===== src/rtl/crc_seq_pkg.sv =====
// Shared types and default sizing for the CRC byte sequencer.
package crc_seq_pkg;

  localparam int DEF_DATA_BITS = 8;
  localparam int DEF_CRC_BITS  = 8;
  localparam int DEF_TIMEOUT   = 31;

  // Shared bit counter must index the wider of the two serial fields.
  function automatic int cnt_width(input int data_bits, input int crc_bits);
    int m;
    m = (data_bits > crc_bits) ? data_bits : crc_bits;
    return (m > 1) ? $clog2(m) : 1;
  endfunction

  localparam int CNT_W = cnt_width(DEF_DATA_BITS, DEF_CRC_BITS);

  typedef enum logic [2:0] {
    IDLE,
    CLEAR,
    SHIFT,
    WAIT_V,
    COLLECT,
    HOLD
  } state_t;

endpackage


===== src/rtl/crc_byte_sequencer.sv =====
// Feeds one byte per pass into the serial CRC engine and deserialises the
// engine's CRC output into a parallel result with a valid/ready handshake.
module crc_byte_sequencer
  import crc_seq_pkg::*;
#(
  parameter int DATA_BITS = DEF_DATA_BITS,
  parameter int CRC_BITS  = DEF_CRC_BITS,
  parameter int TIMEOUT   = DEF_TIMEOUT
) (
  input  logic                 CLK,
  input  logic                 RST,
  input  logic [DATA_BITS-1:0] IN_DATA,
  input  logic                 IN_VALID,
  output logic                 IN_READY,
  output logic                 ENG_RST_N,
  output logic                 ENG_ACTIVE,
  output logic                 ENG_DATA,
  input  logic                 ENG_CRC_OUT,
  input  logic                 ENG_VALID,
  output logic [CRC_BITS-1:0]  CRC_RESULT,
  output logic                 RESULT_VALID,
  input  logic                 RESULT_READY,
  output logic                 BUSY,
  output logic                 TIMEOUT_ERR
);

  localparam int CW = cnt_width(DATA_BITS, CRC_BITS);
  localparam logic [CW-1:0] SHIFT_LAST = CW'(DATA_BITS - 1);
  localparam logic [CW-1:0] COLL_LAST  = CW'(CRC_BITS - 1);
  localparam logic [7:0]    TO_LAST    = 8'(TIMEOUT - 1);

  state_t               state;
  logic [DATA_BITS-1:0] latched;
  logic [CW-1:0]        cnt;
  logic [7:0]           tcnt;

  // Outputs are registered, so each transition loads the values that the
  // destination state presents during its first cycle.
  always_ff @(posedge CLK or posedge RST) begin
    if (RST) begin
      state        <= IDLE;
      latched      <= '0;
      cnt          <= '0;
      tcnt         <= '0;
      IN_READY     <= 1'b0;
      ENG_RST_N    <= 1'b0;
      ENG_ACTIVE   <= 1'b0;
      ENG_DATA     <= 1'b0;
      CRC_RESULT   <= '0;
      RESULT_VALID <= 1'b0;
      BUSY         <= 1'b0;
      TIMEOUT_ERR  <= 1'b0;
    end else begin
      TIMEOUT_ERR <= 1'b0;
      case (state)
        IDLE: begin
          ENG_RST_N <= 1'b1;
          IN_READY  <= 1'b1;
          if (IN_VALID && IN_READY) begin
            latched   <= IN_DATA;
            IN_READY  <= 1'b0;
            BUSY      <= 1'b1;
            ENG_RST_N <= 1'b0;
            state     <= CLEAR;
          end
        end
        CLEAR: begin
          ENG_RST_N  <= 1'b1;
          ENG_ACTIVE <= 1'b1;
          ENG_DATA   <= latched[0];
          cnt        <= '0;
          state      <= SHIFT;
        end
        SHIFT: begin
          // cnt names the bit currently on ENG_DATA; preload the next one.
          if (cnt == SHIFT_LAST) begin
            ENG_ACTIVE <= 1'b0;
            ENG_DATA   <= 1'b0;
            tcnt       <= '0;
            state      <= WAIT_V;
          end else begin
            ENG_DATA <= latched[cnt + CW'(1)];
            cnt      <= cnt + CW'(1);
          end
        end
        WAIT_V: begin
          if (ENG_VALID) begin
            cnt   <= '0;
            state <= COLLECT;
          end else if (tcnt == TO_LAST) begin
            TIMEOUT_ERR <= 1'b1;
            BUSY        <= 1'b0;
            IN_READY    <= 1'b1;
            state       <= IDLE;
          end else begin
            tcnt <= tcnt + 8'd1;
          end
        end
        COLLECT: begin
          CRC_RESULT[cnt] <= ENG_CRC_OUT;
          if (cnt == COLL_LAST) begin
            RESULT_VALID <= 1'b1;
            state        <= HOLD;
          end else begin
            cnt <= cnt + CW'(1);
          end
        end
        HOLD: begin
          if (RESULT_READY) begin
            RESULT_VALID <= 1'b0;
            BUSY         <= 1'b0;
            IN_READY     <= 1'b1;
            state        <= IDLE;
          end
        end
        default: state <= IDLE;
      endcase
    end
  end

endmodule

===== config.mk =====
export PLATFORM = ihp-sg13g2
export DESIGN_NAME = crc_byte_sequencer
export DESIGN_NICKNAME = d
export VERILOG_FILES = /design/src/rtl/crc_seq_pkg.sv /design/src/rtl/crc_byte_sequencer.sv
export SDC_FILE = /design/constraint.sdc
export NUM_CORES = 1
export LEC_CHECK = 0
export ABC_AREA = 1
export BUFFER_PORTS_ARGS = -buffer_cell sg13g2_buf_1
export CAP_MARGIN = 15
export CORE_MARGIN = 20
export CORE_UTILIZATION = 27
export DETAILED_ROUTE_END_ITERATION = 8
export PLACE_DENSITY = 0.54
export SETUP_SLACK_MARGIN = 0.5
export SLEW_MARGIN = 40
export SYNTH_ARGS = -nofsm -noshare
export SYNTH_HDL_FRONTEND = slang
export SYNTH_SLANG_ARGS = --single-unit

===== constraint.sdc =====
create_clock -name CLK -period 1.1 [get_ports CLK]
set_input_delay 0.055 -clock CLK [delete_from_list [all_inputs] [get_ports CLK]]
set_output_delay 0.055 -clock CLK [all_outputs]
set_load 0.1 [all_outputs]

==> results of run 1 <==
-- sequential cells by signal, summed over array words and instances, names as in the netlist --
register      flops
IN_READY          1
BUSY              1
ENG_ACTIVE        1
state             3
tcnt              8
cnt               3
CRC_RESULT        8
ENG_RST_N         1
ENG_DATA          1
latched           8
RESULT_VALID      1
TIMEOUT_ERR       1
-- worst max path at each step --
stage | from | endpoint | slack [ns]
final | state[1]$_DFFE_PP0P_ | cnt[0]$_DFFE_PP0P_ | 0.06
after detailed placement | tcnt[3]$_DFFE_PP0P_ | tcnt[5]$_DFFE_PP0P_ | 0.05
after global placement | state[0]$_DFFE_PP0P_ | state[1]$_DFFE_PP0P_ | 0.07
after floorplan | state[1]$_DFFE_PP0P_ | tcnt[2]$_DFFE_PP0P_ | 0.15
after CTS | state[1]$_DFFE_PP0P_ | cnt[1]$_DFFE_PP0P_ | 0.13
after global routing | state[1]$_DFFE_PP0P_ | state[1]$_DFFE_PP0P_ | 0.007
-- final cells by class --
cell class / instances / area share
inverter: 23 / 0.03288
clock buffer: 13 / 0.02983
multi-input combinational: 164 / 0.3061
timing repair buffer: 112 / 0.2807
clock inverter: 3 / 0.003051
sequential: 37 / 0.3475
-- stage by stage --
step                total power [mW]  std cells
floorplan                      4.635        228
CTS                            6.797        335
global route                   7.508        352
detailed placement             5.021        270
global placement               5.012        270
finish                         7.122        352
-- cell families after synthesis --
logic type,synth area share
AO/OA/AOI/OAI,0.07372
multiplexers,0.04067
XOR/XNOR,0.008134
flip-flops,0.5079
buffers and inverters,0.07016
AND/OR/NAND/NOR,0.2994
-- per-layer routing --
layer | GRT usage | share of wire | vias up
Metal4 | 0 | 0.0085 | 0
Metal3 | 0.06911 | 0.44 | 17
Metal5 | 0 | 0 | -
Metal2 | 0.1091 | 0.55 | 799
Metal1 | - | - | 1009
-- cell usage after synthesis --
cell             count
sg13g2_xnor2_1       1
sg13g2_nand4_1       3
sg13g2_nand2b_1      8
sg13g2_inv_1        18
sg13g2_inv_4         1
sg13g2_xor2_1        1
sg13g2_inv_2         3
sg13g2_mux2_1        8
sg13g2_a21oi_1       6
sg13g2_nand3b_1      2
sg13g2_nor2b_2       1
sg13g2_a21oi_2       1
sg13g2_inv_8         1
sg13g2_a21o_1        1
sg13g2_dfrbpq_1     37
sg13g2_buf_2         1
sg13g2_nor2_2        4
sg13g2_nor2_1       21
sg13g2_nor3_1        1
sg13g2_nand2_2      12
sg13g2_nor4_1        1
sg13g2_nand2_1      54
sg13g2_nor2b_1       1
sg13g2_nor3_2        2
sg13g2_buf_8         2
sg13g2_nand3_1      15
sg13g2_and2_1        1
sg13g2_buf_16        1
sg13g2_o21ai_1      20
-- layout by cell type (no fill, tap or decap), types with 9 or more instances in the layout --
cell type        Yosys  layout
sg13g2_buf_2         1       9
sg13g2_o21ai_1      20      20
sg13g2_buf_1         0      80
sg13g2_dfrbpq_2      0      26
sg13g2_nor2_2        4      17
sg13g2_nand2_1      54      34
sg13g2_buf_4         0       9
sg13g2_nand2_2      12      32
sg13g2_buf_8         2      11
sg13g2_nand3_1      15      15
sg13g2_inv_1        18      14
sg13g2_dfrbpq_1     37      11
sg13g2_buf_16        1      12
-- power by group through the flow --
| stage | Combinational [mW] | Sequential (mW) | Clock [mW] |
|---|---|---|---|
| 2_1_floorplan | 1.33 | 3.31 | 0 |
| 3_3_place_gp | 2.23 | 2.78 | 0 |
| 3_5_place_dp | 2.23 | 2.79 | 0 |
| 4_1_cts | 3.25 | 2.84 | 0.701 |
| 5_1_grt | 3.85 | 2.89 | 0.768 |
| 6_report | 3.59 | 2.85 | 0.680 |
-- critical path: cells and delay by family, from the launching register on --
kind,cells,cell delay [ns]
buf+inv,2,0.23
compound gates,1,0.10
simple gates,5,0.38
flops,1,0.21
-- repair_timing --
item / 4_1_cts / 5_1_grt
pin swaps: 33 / 14
gates resized for setup: 100 / 25
hold endpoints to repair: 0 / 4
setup buffers: 49 / 13
hold buffers: 0 / 4
endpoints found under the setup margin: 52 / 52
==> results list, run 1 <==
- Class of the most critical setup path: reg -> reg
- After synthesis the netlist holds a flip-flop and latch count of 37.
- Logic pwr share: 0.504
- Gate count after technology mapping: 228
- The slowest stage of the critical path is the sg13g2_dfrbpq_2 cell.
- Share of synthesized area occupied by flip-flops and latches: 0.5079
- Measured slew at the worst slew-check pin: 0.2258 ns
- Final critical-path share of the clock period: 0.9443
* Chip height: 155.0 um
- The die is 155.0 um wide.
* Switching Share: 0.3469
- The synthesized netlist occupies a cell area of 3569 um^2.
* Instance count along the most critical hold path: 2
- For hold timing, the worst endpoint is latched[7]$_DFFE_PP0P_.
* Launching element type of the critical path: flip-flop
- Antenna Diode Count: 0
- The design received a total of 0 well taps at floorplan.
* Core ar.: 12,580 um^2
* P per Cell Area: 1331 nW/um^2
- Area added between synthesis and finish: 49.97%
- Using the TritonRoute via totals, the vias-per-cell ratio works out to 5.185.
- Overall global routing resource usage: 0.04334
- The initial utilization of the core area, before any placement, comes to 0.2838.
- Fill count: 795
- I/O pins: 29
- After clock tree synthesis, the clock-pin slew on the worst setup and hold paths is 0.05 ns.
- Post-Route Hold Slack: 0.01546 ns
- For this run, the number of Yosys warnings is 1.
- Synthesis produced a netlist with a net count of 242.
- Registers take 1860 um^2.
- Port buffering added 28 buffers.
- Data on the critical path arrives at its endpoint at 1.16 ns.
- # nets final: 361
* Number of unique standard cell types used by synthesis: 29
- Post-route DRC violation count: 0
* Maximum vdd ir drop: 0.01339 V
- Non-Filler Cell Area, Final: 5352 um^2
* Placed inst area: 3897 um^2
- Across the run, the number of max-cap violations was 0.
- The floorplan has 29 rows.
- Number of max-fanout violations in the final report: 0
* Number of nets with antenna violations after routing: 0
- Initial antenna violation count: 0
* CP Data Required Time: 1.22 ns
- Share of the synthesized area in the top cell type: 0.5079
* Via count of the first global-routing pass: 1,922
- Summed over all layers, the global routing overflow is 0.
- The clock reaches the later pin of the worst-skew pair after 0.23 ns.
- The worst pin sits at a relative slew slack of 0.9099.
- Relative contribution of the clock network to total power: 0.095
- Area of the multi-input gates: 1638 um^2
- The run finished with clean final reports.
* Routed wirelength normalized by instance count: 20.70 um
- Detailed-route via count: 1,825
- At the end of the flow the core is filled with cells to 0.4256.
- The share of total power dissipated in sequential elements is 0.401.
- The clock passes through at most 2 buffers.
- The endpoint identified for the worst register-to-register timing path is cnt[0]$_DFFE_PP0P_.
- TritonCTS clock tree: built
- Of the cells placed in the final design, the portion with a size suffix greater than 1 is 0.3807.
* Tmin final: 1.039 ns
* Half-perimeter wire length after placement: 4.822 mm
- After detailed routing, the Metal4 layer carries 62 um of wire.
- Routed Metal3 length: 3.201 mm
* Maximum clock rate: 0.9627 GHz
- The die covers 24,020 um^2.
* Launch instance of the worst min-delay path: IN_DATA[7]
- Setup-violating endpoint count in the final report: 0
- Entering global routing, the biggest net connects 9 pins.
* Final critical-path setup slack: 0.06128 ns
* Placement Setup Slack: 0.05287 ns
- In this run the static leakage power is 488.4 nW.
- Clock tree root driver cell: sg13g2_buf_4
- The min-delay analysis places its worst path in the category in -> reg.
* Wire length of the first global-routing pass: 11.59 mm
- Summed over all nets, the switching power comes to 2.470 mW.
- The final count of pins violating max slew came to 0.
* RSZ-0062 raised after global routing: true
- Max Fanout on Critical Path: 4
- Adding up every negative setup slack in the final design gives 0 ns.
* Total number of H-tree levels: 3
- Worst Clk Skew: 0.006865 ns
- Mean cell area of the mapped netlist: 15.65 um^2
- The first routing iteration left 80 violations.
- Worst reg2reg path depth: 8
- Routed length on Metal2: 4.021 mm
- Clock buffer count from CTS: 9
- Largest area contributor in the netlist: sg13g2_dfrbpq_1
* Routability-driven placement congestion ratio: 0.4940
- Number of sinks handled by clock tree synthesis: 37
- Crit path cell chain: buf_2 > nor3_2 > buf_2 > nand2_2 > nand2_2 > o21ai_1 > nand2_1 > nand2_1
* Internal Power: 4.651 mW
- The worst setup path is captured at a flip-flop.
- Number of search-and-repair iterations in the first detailed-routing pass: 4
* Register-to-register setup slack: 0.06 ns
- The startpoint identified for the worst register-to-register timing path is state[1]$_DFFE_PP0P_.
- The largest single stage delay on the critical path is 0.21 ns.
* Largest cells by area after synthesis: sg13g2_dfrbpq_1, sg13g2_nand2_1, sg13g2_o21ai_1
- The routed design has 7.285 mm of wire.
- Final Hold Viols: 0
No activity file was read; power rests on OpenSTA's default activity.
==> inputs of run 2 (changes only) <==
==> constraint.sdc (replaced) <==
create_clock -name CLK -period 1.1 [get_ports CLK]
set_input_delay 0.165 -clock CLK [delete_from_list [all_inputs] [get_ports CLK]]
set_output_delay 0.165 -clock CLK [all_outputs]
set_load 0.1 [all_outputs]
==> run 2 against run 1 <==
  * Clock-buffer cell count stayed put
  * Register-to-register slack hardly changed
  * Clock power hardly changed
  * Non-clock buffer count is 4 lower
  * Combinational power is 4% lower
  * Critical path depth stayed put
  * Cell count is 1.1% lower
  * Cell area is 1.3% lower
  * Sequential share of layout area is 0.38 points higher
  * Routed wire length is 0.14% lower
  * Global-route usage is 0.088 points lower
  * Clock skew is 0.0032 ns higher
==> results list, run 2 (same netlist as run 1, synthesis figures left out) <==
- The detailed-routed wire length on Metal3 is 3.259 mm (+1.8%).
* Leading cell types in the layout, fill and taps excluded: sg13g2_buf_1, sg13g2_nand2_1, sg13g2_nand2_2
* CTS Buffer Depth: 2 (unchanged)
- The top achievable clock speed is 0.9580 GHz (-0.49%).
- Leaving out fill and tap cells, the most frequent cell in the layout is sg13g2_buf_1.
- Setup repair after global routing could not meet its margin everywhere.
* Leakage component of the power: 495.4 nW (+1.4%)
* Routed length on Metal2: 3.921 mm (-2.5%)
- The switching power of the nets was 2.425 mW (-1.8%).
- The via count came to 1,792 (-1.8%).
- Initial antenna violation count: 0 (unchanged)
* Accumulated negative setup slack: 0 ns (unchanged)
* Number of max-fanout violations in the final report: 0 (unchanged)
- Launching element type of the critical path: flip-flop
* Worst setup path startpoint: state[1]$_DFFE_PP0P_
- The via density per instance is 5.149 (-0.68%).
- The post-route clock skew is 0.01005 ns (+0.003185 ns).
- The portion of total power attributed to sequential cells is 0.409 (+0.008).
* Worst reg2reg path depth: 8 (unchanged)
- Chip height: 155.0 um (unchanged)
- Post-Route Hold Slack: 0.1265 ns (+0.1110 ns)
- Post-route DRC violation count: 0 (unchanged)
- The final count of pins violating max slew was 0 (unchanged).
- Routability-driven placement congestion ratio: 0.4863 (-1.6%)
* Wire length on Metal4: 94 um (+52%)
- The critical path is of the reg -> reg type.
- The horizontal extent of the die came to 155.0 um (unchanged).
* Non-Filler Cell Area, Final: 5284 um^2 (-1.3%)
- In this run the critical register-to-register path is launched from state[1]$_DFFE_PP0P_.
- Antenna Diode Count: 0 (unchanged)
- Critical R2R Capture: cnt[2]$_DFFE_PP0P_
* Total number of H-tree levels: 3 (unchanged)
- The final routed wirelength across all metal layers is 7.275 mm (-0.14%).
- Via count of the first global-routing pass: 1,892 (-1.6%)
- The routed length per instance is 20.91 um (+1.0%).
* Pin count of the biggest net entering global routing: 9 (unchanged)
- Starting density of the core: 0.2838 (unchanged)
- Clock slew at reported path FFs: 0.04 ns (about the same)
* Latest clock arrival within the worst-skew pair: 0.23 ns (about the same)
- The largest individual stage delay along the critical path comes from the cell sg13g2_dfrbpq_2.
- GRT Residual Overflow: 0 (unchanged)
* Endpoint class of the critical path: flip-flop
- Register-to-register setup slack: 0.06 ns (about the same)
- Compared with the post-synthesis result, the final layout area differs by 48.04%.
* Fin util: 0.4201 (-0.005483)
* Wire length of the first global-routing pass: 11.40 mm (-1.7%)
- Max Cap Viol: 0 (unchanged)
- Tmin final: 1.044 ns (+0.005144 ns)
* Share of final-layout standard cells stronger than drive strength 1: 0.3793 (-0.001371)
- Clock buffer count from CTS: 9 (unchanged)
* Worst hold path endpoint: latched[7]$_DFFE_PP0P_
* Clock tree root driver cell: sg13g2_buf_4
- The maximum fanout along the worst path is 7 (+3).
- P per Cell Area: 1319 nW/um^2 (-0.89%)
- Path category of the worst min-delay check: in -> reg
* Measured slew at the worst slew-check pin: 0.2304 ns (+0.004554 ns)
- # rows: 29 (unchanged)
- The highest cell delay on the worst timing path is 0.26 ns (+0.05 ns).
- The placeable core area is 12,580 um^2 (unchanged).
* Number of sinks handled by clock tree synthesis: 37 (unchanged)
* Half-perimeter wire length after placement: 4.866 mm (+0.92%)
- TritonCTS built the clock tree.
- The run finished with clean final reports.
* Switching Share: 0.3480 (+0.001125)
- The clock group share of total power came to 0.097 (+0.002).
- The design internal power was 4.543 mW (-2.3%).
* Detailed router's first-iteration violation count: 76 (-5.0%)
- The full die area was 24,020 um^2 (unchanged).
- The arrival time of the worst setup path is 1.15 ns (about the same).
- Maximum vdd ir drop: 0.01927 V (+44%)
- The count of inserted tapcells came to 0 (unchanged).
- Launch instance of the worst min-delay path: IN_DATA[7]
* Placed inst area: 3981 um^2 (+2.1%)
* Crit path cell chain: inv_8 > nor3_2 > nand2_2 > buf_1 > nand2_2 > o21ai_1 > nand2_1 > nand2_1
* Number of I/O port buffers: 28 (unchanged)
- Largest regs: CRC_RESULT x8, latched x8, tcnt x8
- The number of top-level pins was 29 (unchanged).
* Placement Setup Slack: 0.02182 ns (-0.03105 ns)
- The post-route clock period utilization is 0.9490 (+0.004677).
* Worst slew margin: 0.9081 (-0.001816)
- The data required time at the worst endpoint came to 1.21 ns (about the same).
- The number of setup violations in the final report was 0 (unchanged).
- Number of search-and-repair iterations in the first detailed-routing pass: 4 (unchanged)
* Instance count along the most critical hold path: 2 (unchanged)
- The final net count was 357 (-1.1%).
* Final critical-path setup slack: 0.05614 ns (-0.005144 ns)
- The hold violation count in the final report is 0 (unchanged).
- The overall track demand over capacity in global routing is 0.04247 (-0.0008769).
- Number of nets with antenna violations after routing: 0 (unchanged)
* Logic pwr share: 0.494 (-0.010)
-- run 2: cell types whose count changed in the layout (fill, tap and decap cells not counted), moves of 3 or more --
| cell | before | now |
|---|---|---|
| sg13g2_nand2_1 | 34 | 39 |
| sg13g2_buf_2 | 9 | 12 |
| sg13g2_nand2_2 | 32 | 27 |
| sg13g2_buf_1 | 80 | 76 |
| sg13g2_dlygate4sd3_1 | 4 | 0 |
-- run 2: how the worst max path moves through the flow --
stage	cells after the start	to
finish	8	cnt[2]$_DFFE_PP0P_
global route	9	tcnt[5]$_DFFE_PP0P_
CTS	8	ENG_ACTIVE$_DFFE_PP0P_
detailed placement	9	tcnt[5]$_DFFE_PP0P_
global placement	9	tcnt[5]$_DFFE_PP0P_
floorplan	10	tcnt[2]$_DFFE_PP0P_
-- run 2: cell type report --
class / count / area, um^2
Clock buffer: 13 / 159.7
Clock inverter: 3 / 16.33
Fill cell: 778 / 7292
Inverter: 23 / 179.6
Multi-Input combinational cell: 164 / 1622
Sequential cell: 37 / 1856
Timing Repair Buffer: 108 / 1450
-- run 2: power by group through the flow --
stage | combinational, mW | sequential, mW | clock [mW]
floorplan | 1.33 | 3.31 | 0
global placement | 2.30 | 2.78 | 0
detailed placement | 2.29 | 2.78 | 0
CTS | 3.24 | 2.83 | 0.699
global route | 3.70 | 2.89 | 0.760
finish | 3.44 | 2.85 | 0.678
-- run 2: timing repair --
item / 4_1_cts / 5_1_grt
setup buffers: 46 / 12
resized for setup: 89 / 12
hold buffers: 0 / 0
pin swaps: 27 / 14
setup endpoints to repair: 52 / 52
-- run 2: through the flow --
step	instances	power, mW
6_report	348	6.968
5_1_grt	348	7.347
4_1_cts	336	6.766
3_5_place_dp	274	5.072
3_3_place_gp	274	5.071
2_1_floorplan	228	4.635
-- run 2: worst max-delay path, delay by kind of cell, from the launching register on --
kind	cells	cell delay (ns)
DFF	1	0.26
and+or+nand+nor	5	0.42
AOI/OAI and AO/OA	1	0.11
buffers and inverters	2	0.14
-- run 2: per-layer routing --
| layer | vias up | global-route usage | share of wire |
|---|---|---|---|
| Metal1 | 999 | - | - |
| Metal2 | 776 | 0.1048 | 0.54 |
| Metal3 | 17 | 0.06925 | 0.45 |
| Metal4 | 0 | 0 | 0.013 |
| Metal5 | - | 0 | 0 |
==> inputs of run 3 (changes only) <==
--- a/config.mk
+++ b/config.mk
@@ -8,6 +8,7 @@
 export ABC_AREA = 1
 export BUFFER_PORTS_ARGS = -buffer_cell sg13g2_buf_1
 export CAP_MARGIN = 15
+export CORE_ASPECT_RATIO = 0.5
 export CORE_MARGIN = 20
 export CORE_UTILIZATION = 27
 export DETAILED_ROUTE_END_ITERATION = 8
==> run 3 against run 2 <==
  * Total power increased by 5.8%
  * Non-clock buffer count increased by 3
  * Sequential power about the same
  * Cell area rose by 1.2%
  * Critical path type unchanged
  * Critical endpoint is now state[2]$_DFFE_PP0P_
==> results list, run 3 (same netlist as run 1, synthesis figures left out) <==
* Result of the run: completed
- The final period demand of the worst path came to 0.9952 ns (-0.04864 ns).
- Initial antenna violation count: 0 (unchanged)
* Largest regs: CRC_RESULT x8, latched x8, tcnt x8
- Antenna Diode Count: 0 (unchanged)
- P per Cell Area: 1379 nW/um^2 (+4.5%)
* Pin count of the biggest net entering global routing: 9 (unchanged)
- The via density per instance is 5.314 (+3.2%).
* Path category of the worst min-delay check: in -> reg
- The post-detailed-placement half-perimeter wirelength was 5.214 mm (+7.2%).
* Clock tree root driver cell: sg13g2_buf_8
- Via count of the first global-routing pass: 1,937 (+2.4%)
- The number of top-level pins was 29 (unchanged).
- The top cell types in the final layout, fill and taps aside, are sg13g2_buf_1, sg13g2_nand2_1, sg13g2_nand2_2.
- Total Die Area: 24,570 um^2 (+2.3%)
- The fraction of the core area covered by cells at the end of the flow came to 0.4359 (+0.01581).
* Max Cap Viol: 0 (unchanged)
- The number of iterations in the first detailed-routing pass is 4 (unchanged).
- Leakage component of the power: 476.1 nW (-3.9%)
- Post-route DRC violation count: 0 (unchanged)
- The deepest level of the CTS H-tree came to 3 (unchanged).
- Class of the most critical setup path: reg -> reg
- RSZ-0062 raised after global routing: true
- The count of input and output buffers is 28 (unchanged).
- The share of final-layout standard cells stronger than drive strength 1 is 0.4057 (+0.02640).
- Crit-path slowest cell: sg13g2_dfrbpq_2
- Arr. time, crit path: 1.04 ns (-0.11 ns)
- Fill count: 742 (-4.6%)
- Routability-driven placement congestion ratio: 0.4967 (+2.1%)
- Final Power: 7.372 mW (+5.8%)
- The CTS sink count was 37 (unchanged).
* # rows: 20 (-31%)
- CTS Buffer Depth: 2 (unchanged)
- Placed inst area: 3957 um^2 (-0.59%)
* Final critical-path share of the clock period: 0.9048 (-0.04421)
- The total non-filler cell area in the finished layout came to 5347 um^2 (+1.2%).
- Maximum vdd ir drop: 0.01553 V (-19%)
* Area added between synthesis and finish: 49.82%
- Final Hold Viols: 0 (unchanged)
- Latest clock arrival within the worst-skew pair: 0.17 ns (-0.06 ns)
- Die width: 202.6 um (+31%)
- The final count of pins violating max slew is 0 (unchanged).
- The total of hold buffers inserted after clock tree synthesis is 0 (unchanged).
* Number of max-fanout violations in the final report: 0 (unchanged)
- CP Data Required Time: 1.14 ns (-0.07 ns)
- Detailed router's first-iteration violation count: 69 (-9.2%)
* Setup-violating endpoint count in the final report: 0 (unchanged)
- GRT Residual Overflow: 0 (unchanged)
* Leading cell type in the layout, fill and taps excluded: sg13g2_buf_1
* # nets final: 360 (+0.84%)
* Wire length of the first global-routing pass: 11.52 mm (+1.1%)
- Detailed-route via count: 1,860 (+3.8%)
* Clock buffer count from CTS: 9 (unchanged)
- The die extent in y is 121.3 um (-22%).
* Maximum clock rate: 1.005 GHz (+4.9%)
- The summed negative setup slack over all endpoints was 0 ns (unchanged).
- Starting density of the core: 0.2910 (+0.007179)
- The clock transition at the registers of the reported paths is 0.03 ns (about the same).
* Overall global routing resource usage: 0.04145 (-0.001015)
* Measured slew at the worst slew-check pin: 0.2205 ns (-0.009918 ns)
* Max stage delay on crit path: 0.24 ns (-0.02 ns)
* Tapcells: 0 (unchanged)
* Launching element type of the critical path: flip-flop
* Number of nets with antenna violations after routing: 0 (unchanged)
- Total detailed-routing wirelength: 7.515 mm (+3.3%)
- The relative max-transition margin is 0.9121 (+0.003955).
- Worst Clk Skew: 0.004312 ns (-0.005738 ns)
- The critical path goes through buf_1 > nor2_2 > nand2_2 > inv_1 > nand2_1 > nand2_2 > nor2_2 > nand2_2 > o21ai_1.
- The routed length per instance is 21.47 um (+2.7%).
* TritonCTS clock tree: built
- Endpoint class of the critical path: flip-flop
- Core ar.: 12,270 um^2 (-2.5%)
- Cell type with the highest occurrence count on the critical path: sg13g2_nand2_2
- The maximum fanout along the worst path came to 4 (-3).
-- run 3: critical path, delay by kind of cell (launching register included) --
kind / cells / cell delay [ns]
and+or+nand+nor: 6 / 0.37
buffers and inverters: 2 / 0.15
AOI/OAI and AO/OA: 1 / 0.10
DFF: 1 / 0.24
-- run 3: worst paths after layout --
| kind | to | startpoint | cells past startpoint | slack, ns |
|---|---|---|---|---|
| hold reg to reg | tcnt[6]$_DFFE_PP0P_ | tcnt[6]$_DFFE_PP0P_ | 2 | 0.29 |
| max in group asynchronous | tcnt[1]$_DFFE_PP0P_ | RST | 3 | 0.59 |
| setup reg to reg | state[2]$_DFFE_PP0P_ | state[2]$_DFFE_PP0P_ | 9 | 0.10 |
| setup / recovery | state[2]$_DFFE_PP0P_ | state[2]$_DFFE_PP0P_ | 9 | 0.10 |
| hold / removal | latched[1]$_DFFE_PP0P_ | IN_DATA[1] | 2 | 0.18 |
| min in group asynchronous | latched[1]$_DFFE_PP0P_ | RST | 2 | 0.22 |
-- run 3: cell type report --
class	count	area [um^2]	share of cell area
clock buffer	12	234.1	0.04377
clock inverter	3	16.33	0.003054
inverter	23	183.3	0.03427
multi-input combinational	164	1635	0.3057
sequential	37	1862	0.3481
timing repair buffer	111	1417	0.2650
-- run 3: per-stage QoR --
stage	setup WS, ns	std cells	hold slack [ns]
global route	0.03338	350	0.1644
floorplan	0.1538	228	0.2674
detailed placement	0.02737	274	0.2819
CTS	0.1233	334	0.1690
global placement	0.07394	274	0.2794
finish	0.1048	350	0.1785
-- run 3: timing repair --
item                                    in CTS  in global routing
setup buffers                               45                 16
pin swaps                                   33                 25
resized for setup                           88                 29
endpoints found under the setup margin      52                 52
-- run 3: power breakdown --
group | internal (mW) | switching (mW) | total [mW]
clock | 0.639 | 0.385 | 1.02
combinational | 1.70 | 1.80 | 3.50
sequential | 2.54 | 0.310 | 2.85
total | 4.88 | 2.50 | 7.37
-- run 3: layer usage --
layer / global-route usage / wire, um
Metal5: 0 / 13
Metal4: 0.0007597 / 297
Metal3: 0.06650 / 3205
Metal2: 0.1039 / 3997
